$ cat config.mk
export PLATFORM = asap7
export DESIGN_NAME = gmii_rx_capture
export DESIGN_NICKNAME = d
export VERILOG_FILES = /design/src/rtl/gmii_rx_capture.sv
export SDC_FILE = /design/constraint.sdc
export NUM_CORES = 1
export LEC_CHECK = 0
export BUFFER_PORTS_ARGS = -buffer_cell BUFx2_ASAP7_75t_R
export CAP_MARGIN = 20
export CORE_MARGIN = 1.5
export CORE_UTILIZATION = 30
export CORNER = BC
export CTS_CLUSTER_DIAMETER = 25
export CTS_CLUSTER_SIZE = 10
export DETAILED_ROUTE_END_ITERATION = 10
export MAX_ROUTING_LAYER = M5
export PLACE_DENSITY_LB_ADDON = 0.1
export SETUP_SLACK_MARGIN = 5.0
export SYNTH_ARGS = -nofsm -noshare
export SYNTH_HDL_FRONTEND = slang
export SYNTH_SLANG_ARGS = --single-unit
$ cat constraint.sdc
# times in ps, capacitances in fF
create_clock -name gmii_rx_clk -period 300 [get_ports gmii_rx_clk]
set_input_delay 60 -clock gmii_rx_clk [delete_from_list [all_inputs] [get_ports gmii_rx_clk]]
set_output_delay 60 -clock gmii_rx_clk [all_outputs]
set_load 10 [all_outputs]
$ cat src/rtl/gmii_rx_capture.sv
// gmii_rx_capture
//   Samples a GMII receive interface, strips preamble and SFD, and writes the
//   frame payload (FCS included) into the RX FIFO write port. The last byte of
//   each frame carries fifo_eof, and fifo_err marks a bad frame: PHY error,
//   runt, giant, or bytes lost to a full FIFO.
//
// Ports
//   gmii_rx_clk   : receive clock, all logic on the rising edge
//   sys_rst       : synchronous active-high reset
//   gmii_rx_dv    : PHY receive data valid
//   gmii_rx_er    : PHY receive error
//   gmii_rxd      : PHY receive data byte
//   fifo_full     : FIFO cannot accept a write this cycle
//   fifo_we       : FIFO write strobe (registered)
//   fifo_dout     : payload byte (registered)
//   fifo_eof      : with fifo_we, last byte of the frame
//   fifo_err      : with fifo_eof, frame is bad
//   frame_ok_cnt  : good frames delivered (wraps)
//   frame_err_cnt : bad or dropped frames (wraps)
module gmii_rx_capture #(
  parameter int MIN_LEN = 64,
  parameter int MAX_LEN = 1518,
  parameter int CNT_W   = 16
) (
  input  logic             gmii_rx_clk,
  input  logic             sys_rst,
  input  logic             gmii_rx_dv,
  input  logic             gmii_rx_er,
  input  logic [7:0]       gmii_rxd,
  input  logic             fifo_full,
  output logic             fifo_we,
  output logic [7:0]       fifo_dout,
  output logic             fifo_eof,
  output logic             fifo_err,
  output logic [CNT_W-1:0] frame_ok_cnt,
  output logic [CNT_W-1:0] frame_err_cnt
);

  localparam logic [7:0]       PRE_BYTE = 8'h55;
  localparam logic [7:0]       SFD_BYTE = 8'hD5;
  localparam logic [CNT_W-1:0] MIN_C    = CNT_W'(MIN_LEN);
  localparam logic [CNT_W-1:0] MAX_C    = CNT_W'(MAX_LEN);

  typedef enum logic [1:0] {IDLE, PRE, DATA, DROP} state_t;

  // Stage-1 copies of the PHY pins; the FSM only ever looks at these.
  logic             dv_q;
  logic             er_q;
  logic [7:0]       rxd_q;

  state_t           state_reg;
  logic [7:0]       hold_reg;
  logic             hold_valid_reg;
  logic [CNT_W-1:0] len_reg;
  logic             err_reg;
  logic             ovf_reg;

  // Verdict for the frame whose last byte is currently in the hold register.
  logic frame_bad;
  assign frame_bad = err_reg | ovf_reg | (len_reg < MIN_C) | (len_reg > MAX_C);

  always_ff @(posedge gmii_rx_clk) begin
    if (sys_rst) begin
      dv_q           <= 1'b0;
      er_q           <= 1'b0;
      rxd_q          <= 8'h00;
      state_reg      <= IDLE;
      hold_reg       <= 8'h00;
      hold_valid_reg <= 1'b0;
      len_reg        <= '0;
      err_reg        <= 1'b0;
      ovf_reg        <= 1'b0;
      fifo_we        <= 1'b0;
      fifo_dout      <= 8'h00;
      fifo_eof       <= 1'b0;
      fifo_err       <= 1'b0;
      frame_ok_cnt   <= '0;
      frame_err_cnt  <= '0;
    end else begin
      dv_q  <= gmii_rx_dv;
      er_q  <= gmii_rx_er;
      rxd_q <= gmii_rxd;

      // Write strobes are single-cycle pulses; dout holds its last value.
      fifo_we  <= 1'b0;
      fifo_eof <= 1'b0;
      fifo_err <= 1'b0;

      case (state_reg)
        IDLE: begin
          // er_q without dv_q (carrier extension / false carrier) is ignored.
          if (dv_q) begin
            if (rxd_q == PRE_BYTE) begin
              state_reg <= PRE;
            end else if (rxd_q == SFD_BYTE) begin
              state_reg      <= DATA;
              len_reg        <= '0;
              err_reg        <= 1'b0;
              ovf_reg        <= 1'b0;
              hold_valid_reg <= 1'b0;
            end else begin
              state_reg <= DROP;
            end
          end
        end

        PRE: begin
          if (!dv_q) begin
            state_reg <= IDLE;
          end else if (rxd_q == SFD_BYTE) begin
            state_reg      <= DATA;
            len_reg        <= '0;
            err_reg        <= 1'b0;
            ovf_reg        <= 1'b0;
            hold_valid_reg <= 1'b0;
          end else if (rxd_q != PRE_BYTE) begin
            state_reg <= DROP;
          end
        end

        DATA: begin
          if (dv_q) begin
            // One-byte hold lets the final byte be tagged with eof once
            // dv drops, without knowing the frame length in advance.
            hold_reg       <= rxd_q;
            hold_valid_reg <= 1'b1;
            if (hold_valid_reg) begin
              if (!fifo_full) begin
                fifo_we   <= 1'b1;
                fifo_dout <= hold_reg;
              end else begin
                ovf_reg <= 1'b1;
              end
            end
            if (len_reg != '1) begin
              len_reg <= len_reg + 1'b1;
            end
            if (er_q) begin
              err_reg <= 1'b1;
            end
          end else begin
            state_reg      <= IDLE;
            hold_valid_reg <= 1'b0;
            if (hold_valid_reg && !fifo_full) begin
              fifo_we   <= 1'b1;
              fifo_dout <= hold_reg;
              fifo_eof  <= 1'b1;
              fifo_err  <= frame_bad;
              if (frame_bad) begin
                frame_err_cnt <= frame_err_cnt + 1'b1;
              end else begin
                frame_ok_cnt <= frame_ok_cnt + 1'b1;
              end
            end else begin
              // Empty frame (SFD straight into dv low) or eof byte lost to a
              // full FIFO: the frame never completes downstream.
              frame_err_cnt <= frame_err_cnt + 1'b1;
            end
          end
        end

        DROP: begin
          if (!dv_q) begin
            state_reg     <= IDLE;
            frame_err_cnt <= frame_err_cnt + 1'b1;
          end
        end

        default: state_reg <= IDLE;
      endcase
    end
  end

endmodule

After elaboration in Yosys (flattened, before gate mapping)
Cells that the tools add are included.

Eq/ne operators: 22. Mux-type cells: 49. Order comparisons: 2. Bitwise logic cells: 7. Reductions and logical operators: 19. $add $sub $neg: 3.

Operators by type and width (count): $mux 16 (10); $add 16x1->16 const B (3); $pmux 16 s3 (1); $mux 8 (4); $pmux 16 s2 (1); $ne 2x2->1 const B (12); $mux 1 (23); $gt 16x11->1 const B (1); $lt 16x7->1 const B (1); $ne 16x16->1 const B (1); $reduce_and 4->1 (4); $mux 2 (6); $reduce_and 6->1 (2); $pmux 1 s3 (3); $eq 8x7->1 const B (1); $eq 8x8->1 const B (1); $ne 8x7->1 const B (1); $reduce_and 7->1 (1); $pmux 2 s3 (1); $eq 2x2->1 const B (2); $ne 4x4->1 const B (1); $not 1->1 (4); $reduce_bool 2->1 (2); $reduce_or 2->1 (2); other kinds (12) (14).

Output and inout port bits: 43. Flip-flop bits (word level): 82. Word-level logic and storage cells: 117. Input port bits: 13.

Longest topological paths before layout
Gate-level depths: netlist of the first run.

Word-level depth: 7. Depth in mapped cells: 8. Gate-level depth less buffers: 5.

Worst setup path before layout of the first run
OpenSTA, ideal clock, no wires.

Path kind: register to register. From: register len_reg[6]. To: register frame_err_cnt[10]. Path buffers: 2. Stages on the path, launching flop included: 8. Arrival: 199.7 ps. Data required time: 289.9 ps. Library setup time: 10.1 ps. Slack: 90.2 ps. Period minus slack after synthesis: 209.8 ps. Cell sequence: DFFHQNx1 OR4x1 BUFx3 AO221x1 AND4x2 BUFx6f OR3x1 OA211x2.

Cells in the longest elaborated chain, start to end: 5. Elaborated cells between the ends (all ways): 6. Classes of those cells: order compare (2); eq/ne (1); bitwise (2); reduce/logical (1).

Ends and longest elaborated chain: from (decl) (line 54) `logic [CNT_W-1:0] len_reg;`; from (signal assigned) (line 136) `len_reg <= len_reg + 1'b1;`; $lt 16x7->1 (line 60) `assign frame_bad = err_reg | ovf_reg | (len_reg < MIN_C) | (len_reg > MAX_C);`; $or 1x1->1 (line 60); $or 1x1->1 (*) (line 60); $ne 3x3->1 (no source line) (*); $reduce_and 4->1 (no source line) (*); to (signal assigned) (line 150) `frame_err_cnt <= frame_err_cnt + 1'b1;`; to (signal assigned) (line 157) `frame_err_cnt <= frame_err_cnt + 1'b1;`; to (signal assigned) (line 165) `frame_err_cnt <= frame_err_cnt + 1'b1;`; to (decl) (line 36) `output logic [CNT_W-1:0] frame_err_cnt`.

Mark *: on every way between the ends. The rest lies on a longest branch, timed or not. A chain may end at the register's enable or synchronous reset.

Worst setup path after layout of the first run
From: register state_reg[1]. To: register frame_err_cnt[13].

Cells in the longest elaborated chain, start to end: 3. Elaborated cells between the ends (all ways): 8. Classes of those cells: eq/ne (5); mux (1); reduce/logical (2).

Ends and longest elaborated chain: from (decl) (line 51) `state_t state_reg;`; from (signal assigned) (line 67) `state_reg <= IDLE;`; from (signal assigned) (line 94) `state_reg <= PRE;`; from (signal assigned) (line 96) `state_reg <= DATA;`; $eq 2x2->1 (line 89) `case (state_reg)`; $ne 3x3->1 (no source line) (tied with other cells); $reduce_and 4->1 (no source line).

Parallel ways exist; a longest one is shown, timed or not.

==> results of run 1 <==
==> logic make-up after synthesis <==
kind of cell | count (synthesis) | share of synthesized area [%]
AO/OA/AOI/OAI | 96 | 21.0
XOR/XNOR | 2 | 0.559
buffers and inverters | 107 | 10.1
flip-flops | 82 | 39.8
AND/OR/NAND/NOR | 178 | 28.5
==> layout by cell type (no fill, tap or decap), types with 3 or more instances in the layout <==
master and count:
AND3x1 17, BUFx2 57, AND4x1 7, NAND2x1 24, AND2x2 27, OAI21x1 13, OA211x2 29, OR4x1 21
INVx1 78, AO31x2 5, OR3x1 26, AO21x1 13, AOI211x1 7, AOI221x1 4, AOI21x1 6, AND5x1 9
OA31x2 5, OR5x1 11, BUFx4 9, OA21x2 6, NOR2x1 14, DFFHQNx1 82, BUFx3 4, OR2x2 12
AO21x2 3
==> per-layer routing <==
layer / share of wire (%) / vias to the layer above / track usage, %
M7: 0 / - / -
M6: 0 / 0 / -
M5: 3.0 / 0 / 1.43
M4: 5.7 / 32 / 2.16
M3: 47 / 141 / 10.0
M2: 45 / 2236 / 12.3
M1: - / 1706 / -
==> path summary, 6_finish.rpt <==
path | start | to | slack (ps) | cells past startpoint
setup / recovery | state_reg[1] | frame_err_cnt[13] | 60 | 5
hold / removal | gmii_rx_er | er_q | 23 | 2
setup reg to reg | state_reg[1] | frame_err_cnt[13] | 60 | 5
hold reg to reg | ovf_reg | ovf_reg | 36 | 1
==> power by group <==
part           switching, mW  internal, mW  total [mW]
clock                  0.141         0.135       0.276
sequential           0.00428         0.414       0.418
combinational         0.0201        0.0120      0.0321
total                  0.165         0.561       0.726
==> worst max-delay path, stage by stage (launching register included) <==
cell      delay, ps
DFFHQNx1         60
INVx3            21
AND4x1           45
AND4x2           56
OA211x2          32
AO21x1           11
==> area by class of cell <==
cell class	count	share of cell area [%]
multi-input combinational	276	45.2
clock buffer	14	2.48
clock inverter	1	0.110
sequential	82	35.9
tap	102	4.47
inverter	79	5.24
timing repair buffer	59	6.55
==> synth_stat cells <==
cell / instances / area, sq um
OR3x1: 26 / 2.27
OR4x1: 21 / 2.14
DFFHQNx1: 82 / 23.9
OA31x2: 5 / 1.09
INVx3: 1 / 0.0729
AND2x4: 1 / 0.146
AOI211x1: 7 / 1.22
NOR2x1: 14 / 1.22
OR5x1: 11 / 1.28
AND2x2: 27 / 2.36
AO221x1: 1 / 0.146
AND5x1: 9 / 1.05
AO31x2: 5 / 1.17
OAI22x1: 1 / 0.146
BUFx6f: 6 / 0.875
OAI21x1: 13 / 1.52
OA33x2: 1 / 0.146
OR2x2: 12 / 1.05
AO32x1: 2 / 0.233
AOI21x1: 6 / 0.700
OR3x2: 2 / 0.204
NOR3x1: 2 / 0.321
OA21x2: 6 / 0.612
AND3x1: 17 / 1.49
AND5x2: 1 / 0.292
AND4x2: 1 / 0.117
BUFx3: 5 / 0.437
XNOR2x1: 1 / 0.175
OA211x2: 29 / 3.38
AO21x1: 13 / 1.14
XNOR2x2: 1 / 0.160
NAND2x1: 24 / 2.10
AND4x1: 7 / 0.714
INVx1: 78 / 3.41
AO21x2: 3 / 0.306
AOI221x1: 4 / 0.816
OR3x4: 1 / 0.131
OR4x2: 2 / 0.233
BUFx2: 17 / 1.24
==> metrics by stage <==
stage               setup slack (ps)  hold slack, ps  instance area (sq um)  std cells
floorplan                       90.2            34.5                   60.0        465
global placement                58.4            36.2                   64.8        598
detailed placement              57.0            36.3                   64.8        598
CTS                             62.4            20.4                   66.5        613
global route                    53.8            18.4                   66.5        613
finish                          60.3            22.5                   66.5        613
==> results_dict.tcl, run 1 <==
set metrics [dict create \
    globalRouteOverflowTotal 0 \
    globalplace.congestion 0.590 \
    syn_nets 478 \
    irDropWorstVdd_mv 3.03 \
    drt_iter0_markers 115 \
    regArea_sq_um 23.9 \
    tightest_slew_ps 101 \
    ys_ff_latch 82 \
    period_needed_ps 240 \
    timing.fmax_mhz 4170 \
    die_y_microns 17.1 \
    io_buffer_count 55 \
    die-area_sq_um 294 \
    cts_made_buffers 9 \
    grt_start_max_net_pins 60 \
    hp-class "in -> reg" \
    clock-sinks 82 \
    cts.repair.resized 0 \
    cts.clk_slew.worst_paths_ps 18 \
    fin_crit_sh_pct 79.9 \
    syn-mean-instance-area_sq_um 0.129 \
    vias_per_cell 6.71 \
    fin_tns_setup_ps 0 \
    core.rowCount 51 \
    multi_input_area_sq_um 30.1 \
    cts_root_buffer "BUFx4" \
    postCtsSetupBuffers 0 \
    cp.required_ps 341 \
    cp_max_fo 20 \
    vias 4115 \
    grt_pass1_wl_microns 2030 \
    route.m4.wl_microns 72 \
    drt_pass1_iterations 3 \
    nets 520 \
    drt_wl_total_microns 1260 \
    drv_slew 0 \
    cp.arrival_ps 280 \
    grtUsageTotal_pct 6.88 \
    layout-drive-gt1-share_pct 33.7 \
    crit_path_start_kind "flip-flop" \
    fin_util_pct 34.3 \
    cts_tree "done" \
    status "finished, final reports clean" \
    num_antenna_cells 0 \
    area_growth_pct 10.8 \
    wl_m3_microns 589 \
    clk_latency_ps 48 \
    synth-warning-count 1 \
    clock_skew_ps 3.24 \
    totalPowerFinal_uw 726 \
    initial_core_util_pct 30.9 \
    leakage_nw 40.8 \
    end_kind "flip-flop" \
    synth_seq_area_share_pct 39.8 \
    core_sq_um 194 \
    synth_cell_types 39 \
    ant_nets 0 \
    power_density_nw_per_um2 10900 \
    cts_max_level 3 \
    die_w_microns 17.1 \
    crit_type "reg -> reg" \
    io_pins 56 \
    hold_viol_final 0 \
    wl_m2_microns 563 \
    wl_per_cell_microns 2.06 \
    hold_buffers 0 \
    clockBufferDepth 2 \
    syn_inst 465 \
    rsz0062_at_grt "no" \
    cap_violations 0 \
    dpl.hpwl_microns 920 \
    finalSetupViolations 0 \
    grt_pass1_vias 3982 \
    fill_cells 969 \
    route.detailed.drc 0 \
    max_slew_margin_pct 68.4 \
    netlist_area_sq_um 60.0 \
]
No activity file was read; power rests on OpenSTA's default activity.
==> run 2, diff against run 1 <==
clock period = 207 ps   (was 300 ps; I/O delays follow)
==> run 2 against run 1 <==
Clock skew up 0.39 ps. Fmax increased by 21%. Non-clock buffer count up 62. Count of clock-buffer cells in the layout fell by 3.
==> results_dict.tcl, run 2 (synthesized netlist as in run 1, its figures left out) <==
set metrics [dict create \
    fin_tns_setup_ps 0 \
    most-common-layout-cells "DFFHQNx1, INVx1, BUFx2" \
    vias_per_cell 6.41 \
    clock_skew_ps 3.63 \
    clk_latency_ps 50 \
    max_slew_margin_pct 74.1 \
    cp-endpoint "frame_ok_cnt[10]" \
    drt_pass1_iterations 3 \
    globalplace.congestion 0.586 \
    dpl.hpwl_microns 957 \
    grt_pass1_vias 4078 \
    fill_cells 943 \
    drt_wl_total_microns 1280 \
    irDropWorstVdd_mv 4.63 \
    finalSetupViolations 0 \
    highest_layer "M5" \
    crit_type "reg -> reg" \
    nets 582 \
    worst-r2r-setup-slack_ps 8 \
    switchingPower_uw 292 \
    wl_m3_microns 578 \
    combPwrFrac_pct 4.9 \
    io_buffer_count 55 \
    core_sq_um 194 \
    ant_nets 0 \
    cp.arrival_ps 240 \
    die-area_sq_um 294 \
    wl_m2_microns 596 \
    final_common_cell "DFFHQNx1" \
    end_kind "flip-flop" \
    die_y_microns 17.1 \
    cp.required_ps 249 \
    cts_root_buffer "BUFx4" \
    fin_area_sq_um 73.7 \
    startpoint "frame_ok_cnt[0]" \
    route.detailed.drc 0 \
    cap_violations 0 \
    vias 4336 \
    r2r_cells 5 \
    totalPowerFinal_mw 1.17 \
    io_pins 56 \
    drt_iter0_markers 77 \
    clockBufferDepth 2 \
    r2r-end "frame_ok_cnt[10]" \
    grtUsageTotal_pct 6.87 \
    switching_share_pct 24.9 \
    fin_crit_sh_pct 96.0 \
    area_growth_pct 22.7 \
    p_clk_share_pct 43.6 \
    p_int_uw 879 \
    layout-drive-gt1-share_pct 42.2 \
    period_needed_ps 199 \
    hp-class "in -> reg" \
    grt_pass1_wl_microns 2040 \
    power_density_nw_per_um2 15900 \
    tightest_slew_ps 82.7 \
    seq_power_share_pct 51.5 \
    status "finished, final reports clean" \
    initial_core_util_pct 30.9 \
    rsz0062_at_grt "yes" \
    grt_start_max_net_pins 60 \
    rr_startpoint "frame_ok_cnt[0]" \
    globalRouteOverflowTotal 0 \
    route.m4.wl_microns 67 \
    core.rowCount 51 \
    cp_max_fo 6 \
    clock-sinks 82 \
    cts_max_level 3 \
    cts_made_buffers 9 \
    die_w_microns 17.1 \
    hold_viol_final 0 \
    timing.fmax_mhz 5030 \
    cts_tree "done" \
    leakage_nw 50.5 \
    crit_path_start_kind "flip-flop" \
    wl_per_cell_microns 1.89 \
    cts.clk_slew.worst_paths_ps 22 \
    drv_slew 0 \
    num_antenna_cells 0 \
    placed_area_sq_um 69.4 \
]
==> run 2: changes by cell type in the layout (fill, tap and decap cells not counted), sizes merged <==
cell / delta
CKINVDC: +2
INV: +2
BUF: +59
==> run 2: metrics by stage <==
stage	worst slack [ps]	hold WS (ps)	utilization [%]	std cells
final	8.26	12.8	38.0	676
after floorplan	-2.28	34.5	-	465
after CTS	4.78	10.3	37.7	671
after global placement	3.53	36.4	35.7	643
after global routing	3.06	9.03	38.0	676
after detailed placement	0.659	36.7	35.7	643
==> run 2: area by class of cell <==
class	instances	area (sq um)	share of cell area, %
clock inverter	5	0.991	1.35
multi-input combinational	276	30.5	41.4
timing repair buffer	121	10.0	13.6
inverter	79	3.48	4.73
clock buffer	11	1.79	2.43
tap	102	2.97	4.04
sequential	82	23.9	32.5
==> run 2: critical path, stage by stage (launching register included) <==
cell and delay [ps]:
DFFHQNx1 40, OR5x2 47, OR3x1 25, OR5x2 46
OAI21x1 11, OA211x2 20
==> run 2: per-layer routing <==
metal	GRT usage (%)	vias to the layer above
M7	-	-
M6	-	0
M5	1.74	0
M4	1.57	35
M3	9.59	150
M2	13.0	2320
M1	-	1831
==> run 2: worst min path at each step <==
stage                     endpoint        start  slack (ps)  depth (start not counted)
after floorplan            ovf_reg      ovf_reg          35                          1
after global placement     ovf_reg      ovf_reg          36                          1
after detailed placement   ovf_reg      ovf_reg          37                          1
after CTS                 rxd_q[2]  gmii_rxd[2]          10                          3
after global routing      rxd_q[3]  gmii_rxd[3]           9                          3
final                     rxd_q[3]  gmii_rxd[3]          13                          3
==> run 2: what timing repair did <==
action,CTS,global route
setup buffers,2,5
setup endpoints to repair,3,12
gates cloned,0,0
endpoints found under the hold margin,10,0
hold buffers,10,0
pin swaps,0,8
gates resized for setup,2,3
==> run 2: power groups by stage <==
stage          Clock, mW  Sequential (mW)  Combinational [mW]
2_1_floorplan          0            0.627              0.0404
3_3_place_gp           0            0.628              0.0536
3_5_place_dp           0            0.628              0.0536
4_1_cts            0.518            0.603              0.0579
5_1_grt            0.534            0.604              0.0611
6_report           0.510            0.603              0.0579
